==> src/rtl/arith_logic_unit.sv <==
// arith_logic_unit: registered 16-bit execute-stage ALU.
// Operations: signed ADD/SUB with overflow detection, bitwise AND and NOR.
// Result and zr/neg/ov/illegal_op flags appear one clock after issue.
// Optional build macro ALU_SATURATE_EN: when defined, ADD/SUB clamp to
// 0x7FFF / 0x8000 on overflow; when undefined they return the wrapped sum.
module arith_logic_unit (
    input  logic        clk,
    input  logic        rst_n,
    input  logic        in_valid,
    input  logic [2:0]  alu_op,
    input  logic [15:0] src0,
    input  logic [15:0] src1,
    output logic        out_valid,
    output logic [15:0] result,
    output logic        zr,
    output logic        neg,
    output logic        ov,
    output logic        illegal_op
);

    localparam logic [2:0] OP_ADD = 3'd0;
    localparam logic [2:0] OP_SUB = 3'd2;
    localparam logic [2:0] OP_AND = 3'd3;
    localparam logic [2:0] OP_NOR = 3'd4;

    localparam logic [15:0] SAT_POS = 16'h7FFF;
    localparam logic [15:0] SAT_NEG = 16'h8000;

    logic        out_valid_q, out_valid_d;
    logic [15:0] result_q, result_d;
    logic        zr_q, zr_d;
    logic        neg_q, neg_d;
    logic        ov_q, ov_d;
    logic        illegal_op_q, illegal_op_d;

    logic [15:0] sum_raw;
    logic [15:0] diff_raw;
    logic        add_ovf;
    logic        sub_ovf;

    // Raw adder/subtractor and their signed-overflow detection.
    always_comb begin
        sum_raw  = src0 + src1;
        diff_raw = src0 + ~src1 + 16'd1;
        add_ovf  = (src0[15] == src1[15]) && (sum_raw[15] != src0[15]);
        sub_ovf  = (src0[15] != src1[15]) && (diff_raw[15] != src0[15]);
    end

    // Next-state selection: hold everything when idle, else compute the op.
    always_comb begin
        out_valid_d  = 1'b0;
        result_d     = result_q;
        zr_d         = zr_q;
        neg_d        = neg_q;
        ov_d         = ov_q;
        illegal_op_d = illegal_op_q;

        if (in_valid) begin
            out_valid_d  = 1'b1;
            illegal_op_d = 1'b0;
            case (alu_op)
                OP_ADD, OP_SUB: begin
                    ov_d     = (alu_op == OP_ADD) ? add_ovf : sub_ovf;
                    result_d = (alu_op == OP_ADD) ? sum_raw : diff_raw;
`ifdef ALU_SATURATE_EN
                    // On overflow the true result's sign follows src0 for
                    // both ADD and SUB, so src0[15] picks the clamp value.
                    if (ov_d) begin
                        result_d = src0[15] ? SAT_NEG : SAT_POS;
                    end
`endif
                    neg_d = result_d[15];
                    zr_d  = (result_d == 16'h0000);
                end
                OP_AND: begin
                    result_d = src0 & src1;
                    zr_d     = (result_d == 16'h0000);
                    neg_d    = 1'b0;
                    ov_d     = 1'b0;
                end
                OP_NOR: begin
                    result_d = ~(src0 | src1);
                    zr_d     = (result_d == 16'h0000);
                    neg_d    = 1'b0;
                    ov_d     = 1'b0;
                end
                default: begin
                    result_d     = 16'h0000;
                    zr_d         = 1'b0;
                    neg_d        = 1'b0;
                    ov_d         = 1'b0;
                    illegal_op_d = 1'b1;
                end
            endcase
        end
    end

    // Output registers with synchronous active-low reset; reset wins over issue.
    always_ff @(posedge clk) begin
        if (!rst_n) begin
            out_valid_q  <= 1'b0;
            result_q     <= 16'h0000;
            zr_q         <= 1'b0;
            neg_q        <= 1'b0;
            ov_q         <= 1'b0;
            illegal_op_q <= 1'b0;
        end else begin
            out_valid_q  <= out_valid_d;
            result_q     <= result_d;
            zr_q         <= zr_d;
            neg_q        <= neg_d;
            ov_q         <= ov_d;
            illegal_op_q <= illegal_op_d;
        end
    end

    assign out_valid  = out_valid_q;
    assign result     = result_q;
    assign zr         = zr_q;
    assign neg        = neg_q;
    assign ov         = ov_q;
    assign illegal_op = illegal_op_q;

endmodule

==> config.mk <==
export PLATFORM = asap7
export DESIGN_NAME = arith_logic_unit
export DESIGN_NICKNAME = d
export VERILOG_FILES = /design/src/rtl/arith_logic_unit.sv
export SDC_FILE = /design/constraint.sdc
export NUM_CORES = 1
export LEC_CHECK = 0
export BUFFER_PORTS_ARGS = -buffer_cell BUFx2_ASAP7_75t_R
export CAP_MARGIN = 0
export CORE_MARGIN = 1
export CORE_UTILIZATION = 55
export CORNER = TC
export DETAILED_ROUTE_END_ITERATION = 16
export PLACE_DENSITY = 0.78
export SLEW_MARGIN = 25
export SYNTH_ARGS = -nofsm -noshare
export SYNTH_HDL_FRONTEND = slang
export SYNTH_SLANG_ARGS = --single-unit
==> constraint.sdc <==
# times in ps, capacitances in fF
create_clock -name clk -period 1000 [get_ports clk]
set_input_delay 150 -clock clk [delete_from_list [all_inputs] [get_ports clk]]
set_output_delay 150 -clock clk [all_outputs]
set_load 2 [all_outputs]
==> results by group, run 1 <==
Worst setup path
  – Critical path class: input pin to flop
  – CP Capture Type: flop
  – CP most frequent cell: AND5x1
  – Crit-path max cell delay: 80 ps
  – Max FO, Critical Path: 19
  – Slowest stage cell on the critical path: OR3x1
  – Critical Path AT: 534 ps
  – Startpoint Class: input pin
  – Worst Path Required: 1036 ps
  – CP cell instances: BUFx2 > OR3x1 > AND2x2 > AO21x1 > XNOR2x2 > AND4x1 > AND5x1 > AND5x1 > AND5x1 > OA21x2

Clock network
  – CTS Sinks: 21
  – Max H-tree Level: 1
  – Setup Fix Bufs, Post-CTS: 0
  – Hold-fix buffers, CTS: 0
  – Deepest clock path buffer count: 2
  – CTS root buffer: BUFx2
  – Reg clk slew, reported paths: 33 ps
  – Worst skew pair latency: 46 ps
  – TritonCTS clock tree: built
  – Num CTS Buffers: 3
  – CTS-repair resized insts: 0

Placement
  – Placed Instance Area: 55.8 um2
  – DP Worst Slack: 452 ps
  – Placed cells: 560
  – Global placer's final weighted congestion: approximately 0.63
  – Hpwl dp: 989 um
  – Port bufs: 58

Routing
  – Via-to-Cell Ratio: 7.81
  – Drt pass-1 iters: 4
  – Detailed router's first-iteration violation count: 98
  – Wire length on M4: 171 um
  – Wire length on M3: roughly 530 um
  – M2 WL: 436 um
  – Final WL: 1180 um
  – ANT nets after route: 0
  – Vias: 4405
  – DRC viols: 0
  – Routed wire per std cell: about 2.1 um
  – DR top layer: M5

STA
  – Worst hold slack: approximately 58 ps
  – Final worst slack: 501 ps
  – Slew Limit Fails: 0
  – Tcrit/Tclk final: 49.9%
  – Slew margin rel.: 54.8%
  – Setup-failing EPs final: 0
  – Final hold vios: 0
  – Minimum clock period after layout: 499 ps
  – Max frequency: 2010 MHz
  – Skew final: 0 ps
  – Setup TNS Final: 0 ps
  – Worst-margin pin slew: 145 ps
  – RSZ-0062 raised after global routing: false

Die
  – Die X: 11.8 um
  – Starting density of the core: a little under three fifths
  – CORE AREA: 91.9 um2
  – Cell Rows: 35
  – Die area: 139 um2
  – Die span in y: 11.8 um
  – Ports: between 50 and 60

Synth
  – YS warnings: 1
  – Mapped Nets: 506
  – Top-area cell type share of the netlist area: between 10% and 20%
  – Netlist Area Pre-Place: around 53 um2
  – Syn avg cell area: approximately 0.11 um2
  – Main area contributors after synthesis: DFFHQNx1 12%, AND2x2 5.1%, INVx1 5.1%
  – Distinct cells, synth: 46
  – Sequential-to-total area share from yosys stat: a little under an eighth
  – Asr flop ratio synth: 0%
  – Main flop type after synthesis: DFFHQNx1
  – Yosys top cell by area: DFFHQNx1
  – Gate Count Post-Synth: 466
  – Yosys reg bits: 21

Cells and area
  – Commonest cells after routing, fill and taps aside: 62 x BUFx2, 61 x INVx1, 31 x AND2x2
  – Commonest non-fill, non-tap cell in the layout: BUFx2
  – Layout net count: ~540
  – Post-route design area: between 50 and 60 um2
  – Utilization after layout: around 61%
  – Post-Layout Cell Count: 564
  – Share of cells above drive strength 1: a little under half
  – Diodes inserted: 0
  – Layout Area Growth over Synthesis: 6.13%
  – Filler cells: 510

Pwr
  – PwrDens: 1820 mW/mm2
  – Leakage Power: 41.3 nW
  – Worst VDD drop: approximately 0.95 mV
  – Power consumption: 0.102 mW

Outcome
  – Status: finished, final reports clean

Global routing
  – Grt ovf: 0
  – Largest net degree at the start of global routing: 26
  – Vias in the first global route: 4000
  – Tot GR Track Use: 10.2%
  – First-pass GRT wire length: 1880 um

Worst hold path
  – Hold crit path type: flop to flop

Job
  – MaxCap Viol Count: 0
==> synth_stat cells, drive strengths merged (16+ instances only) <==
master	instances
AND2	32
AND3	18
AO21	26
BUF	34
DFFHQN	21
INV	62
NAND2	28
NOR2	21
OA21	26
OA211	22
OR2	20
OR3	20
XOR2	16
==> routing by layer <==
| layer | vias up | global-route usage [%] |
|---|---|---|
| M1 | 1721 | - |
| M2 | 2302 | 24.8 |
| M3 | 342 | 19.6 |
| M4 | 40 | 2.67 |
| M5 | 0 | 2.44 |
| M6 | 0 | 0 |
| M7 | - | 0 |
==> cells by family after synthesis <==
group	synth area share (%)
simple gates	27.6
fa+ha+maj	4.25
buf+inv	11.5
xor+xnor	8.53
flops	11.6
compound gates	36.5
==> final cells by class <==
| type | instances | area (um2) | area share (%) |
|---|---|---|---|
| Timing Repair Buffer | 58 | 4.23 | 7.54 |
| Sequential cell | 21 | 6.12 | 10.9 |
| Inverter | 62 | 2.73 | 4.86 |
| Tap cell | 70 | 2.04 | 3.64 |
| Multi-Input combinational cell | 349 | 40.6 | 72.5 |
| Clock buffer | 4 | 0.292 | 0.520 |
==> flip-flops by register name (all words and copies together), names as in the netlist <==
register and count:
result 16, zr 1, illegal_op 1, neg 1, ov 1, out_valid 1
==> worst paths after layout <==
kind,slack (ps),cells after the start,endpoint,start
setup / recovery,501,10,zr,alu_op[2]
hold / removal,58,1,result[4],result[4]
setup reg to reg,880,3,result[15],result[15]
hold reg to reg,58,1,result[4],result[4]
==> critical path, delay by kind of cell <==
kind | cells | cell delay [ps]
simple gates | 6 | 279
buf+inv | 1 | 26
compound gates | 2 | 45
xor+xnor | 1 | 30
==> power by group <==
part / switching, mW / total [mW] / internal, mW
registers: 0.000805 / 0.0273 / 0.0265
clock network: 0.00709 / 0.0112 / 0.00409
logic: 0.0331 / 0.0633 / 0.0303
Note: power is estimated with default switching activity, not from simulation.
==> run 2: changes to the inputs <==
- CORE_UTILIZATION: 55 -> 54
- PLACE_DENSITY: 0.78 -> 0.8
- clock period: 1000 -> 448 ps (I/O delays scaled with it)
==> results by group, run 2 (synthesis results as in run 1) <==
Die
  – Ports: around 60
  – Starting density of the core: 55.3%
  – Cell Rows: 36
  – Die area: 141 um2
  – CORE AREA: around 96 um2
  – Die span in y: ~12 um
  – Die X: approximately 12 um

Cells and area
  – Diodes inserted: 0
  – Utilization after layout: ~60%
  – Layout Area Growth over Synthesis: 8.09%
  – Share of cells above drive strength 1: 46.3%
  – Max reg flops: 16
  – Layout net count: 544
  – Commonest cells after routing, fill and taps aside: 61 x INVx1, 61 x BUFx2, 31 x AND2x2

Worst setup path
  – R2R Path Start: result[15]
  – Critical path class: input pin to flop
  – Critical Path AT: 421 ps
  – Reg2reg setup slack: 329 ps
  – Reg2Reg Depth: 3
  – Critical Path End: zr
  – Startpoint Class: input pin
  – Worst Path Required: 483 ps
  – CP Capture Type: flop
  – Max FO, Critical Path: 7
  – Reg-to-reg endpoint: result[15]
  – Worst setup startpoint: src1[0]

STA
  – Slew Limit Fails: 0
  – Final worst slack: approximately 63 ps
  – Final hold vios: 0
  – Setup-failing EPs final: 0
  – Worst hold slack: 49.1 ps
  – Max frequency: between 2000 and 3000 MHz
  – Minimum clock period after layout: just under 400 ps
  – Worst-margin pin slew: 86.6 ps
  – Skew final: 0 ps
  – Setup TNS Final: 0 ps
  – RSZ-0062 raised after global routing: false
  – Slew margin rel.: 72.9%
  – Tcrit/Tclk final: 86.0%

Placement
  – Global placer's final weighted congestion: slightly above 0.6
  – Hpwl dp: 1020 um
  – DP Worst Slack: 10.5 ps
  – Port bufs: 58

Pwr
  – Worst VDD drop: 2.07 mV
  – PwrDens: 4170 mW/mm2
  – Leakage Power: ~43 nW

Routing
  – Vias: 4542
  – Via-to-Cell Ratio: about 8
  – Final WL: 1220 um
  – Routed wire per std cell: around 2.1 um
  – Drt pass-1 iters: 4
  – DRC viols: 0
  – ANT nets after route: 0
  – Detailed router's first-iteration violation count: 137

Worst hold path
  – Hold crit path type: input pin to flop

Global routing
  – Tot GR Track Use: 10.4%
  – Largest net degree at the start of global routing: 26
  – First-pass GRT wire length: just under 2000 um
  – Vias in the first global route: around 4200
  – Grt ovf: 0

Clock network
  – Worst skew pair latency: between 40 and 50 ps
  – Hold-fix buffers, CTS: 0
  – Reg clk slew, reported paths: 36 ps
  – CTS Sinks: 21
  – Max H-tree Level: 1
  – CTS-repair resized insts: 0
  – Num CTS Buffers: 3
  – Setup Fix Bufs, Post-CTS: 0
  – Deepest clock path buffer count: 2
  – CTS root buffer: BUFx2
  – TritonCTS clock tree: built

Job
  – MaxCap Viol Count: 0

Outcome
  – Status: finished, final reports clean
run 2: cell count changes in the layout (fill, tap and decap cells not counted):
cell	previous run	this run
BUFx2	62	61
BUFx3	0	8
BUFx6f	0	1
BUFx10	0	1
run 2: worst min-delay path by stage:
| stage | startpoint | cells past startpoint | slack [ps] | to |
|---|---|---|---|---|
| 6_report | rst_n | 2 | 49 | ov |
| 3_5_place_dp | result[4] | 1 | 60 | result[4] |
| 2_1_floorplan | result[4] | 1 | 56 | result[4] |
| 5_1_grt | rst_n | 2 | 46 | ov |
| 3_3_place_gp | result[4] | 1 | 58 | result[4] |
| 4_1_cts | rst_n | 2 | 49 | ov |
run 2: per-layer routing:
layer  up-vias  wire (um)  track usage (%)
M6           0          0                0
M3         387        572             20.9
M1        1738          -                -
M4          48        197             2.69
M2        2369        405             24.4
M5           0         42             2.70
M7           -          0                0
run 2: through the flow:
step	cells	total power, mW	instance area (um2)
2_1_floorplan	466	0.185	52.8
3_3_place_gp	571	0.204	56.7
3_5_place_dp	571	0.206	56.7
4_1_cts	575	0.237	57.1
5_1_grt	575	0.246	57.1
6_report	575	0.238	57.1
run 2: worst max-delay path, stage by stage:
cell and delay, ps:
BUFx2 23, AND2x2 28, FAx1 37, OA211x2 43
NOR2x1 15, AO32x1 34, XNOR2x2 31, AND5x1 36
AND5x1 41, AND5x1 41, OA21x2 22
run 2: layout make-up:
cell class,instances,area (um2)
Clock buffer,4,0.423
Multi-Input combinational cell,349,40.6
Timing Repair Buffer,67,5.07
Inverter,62,2.73
Sequential cell,21,6.12
Fill cell,555,38.4
Tap cell,72,2.10
run 2: where the power goes:
| group | internal, mW | switching (mW) | leakage, nW |
|---|---|---|---|
| combinational | 0.0693 | 0.0748 | 37.5 |
| clock | 0.0163 | 0.0165 | 0.512 |
| sequential | 0.0592 | 0.00181 | 4.74 |
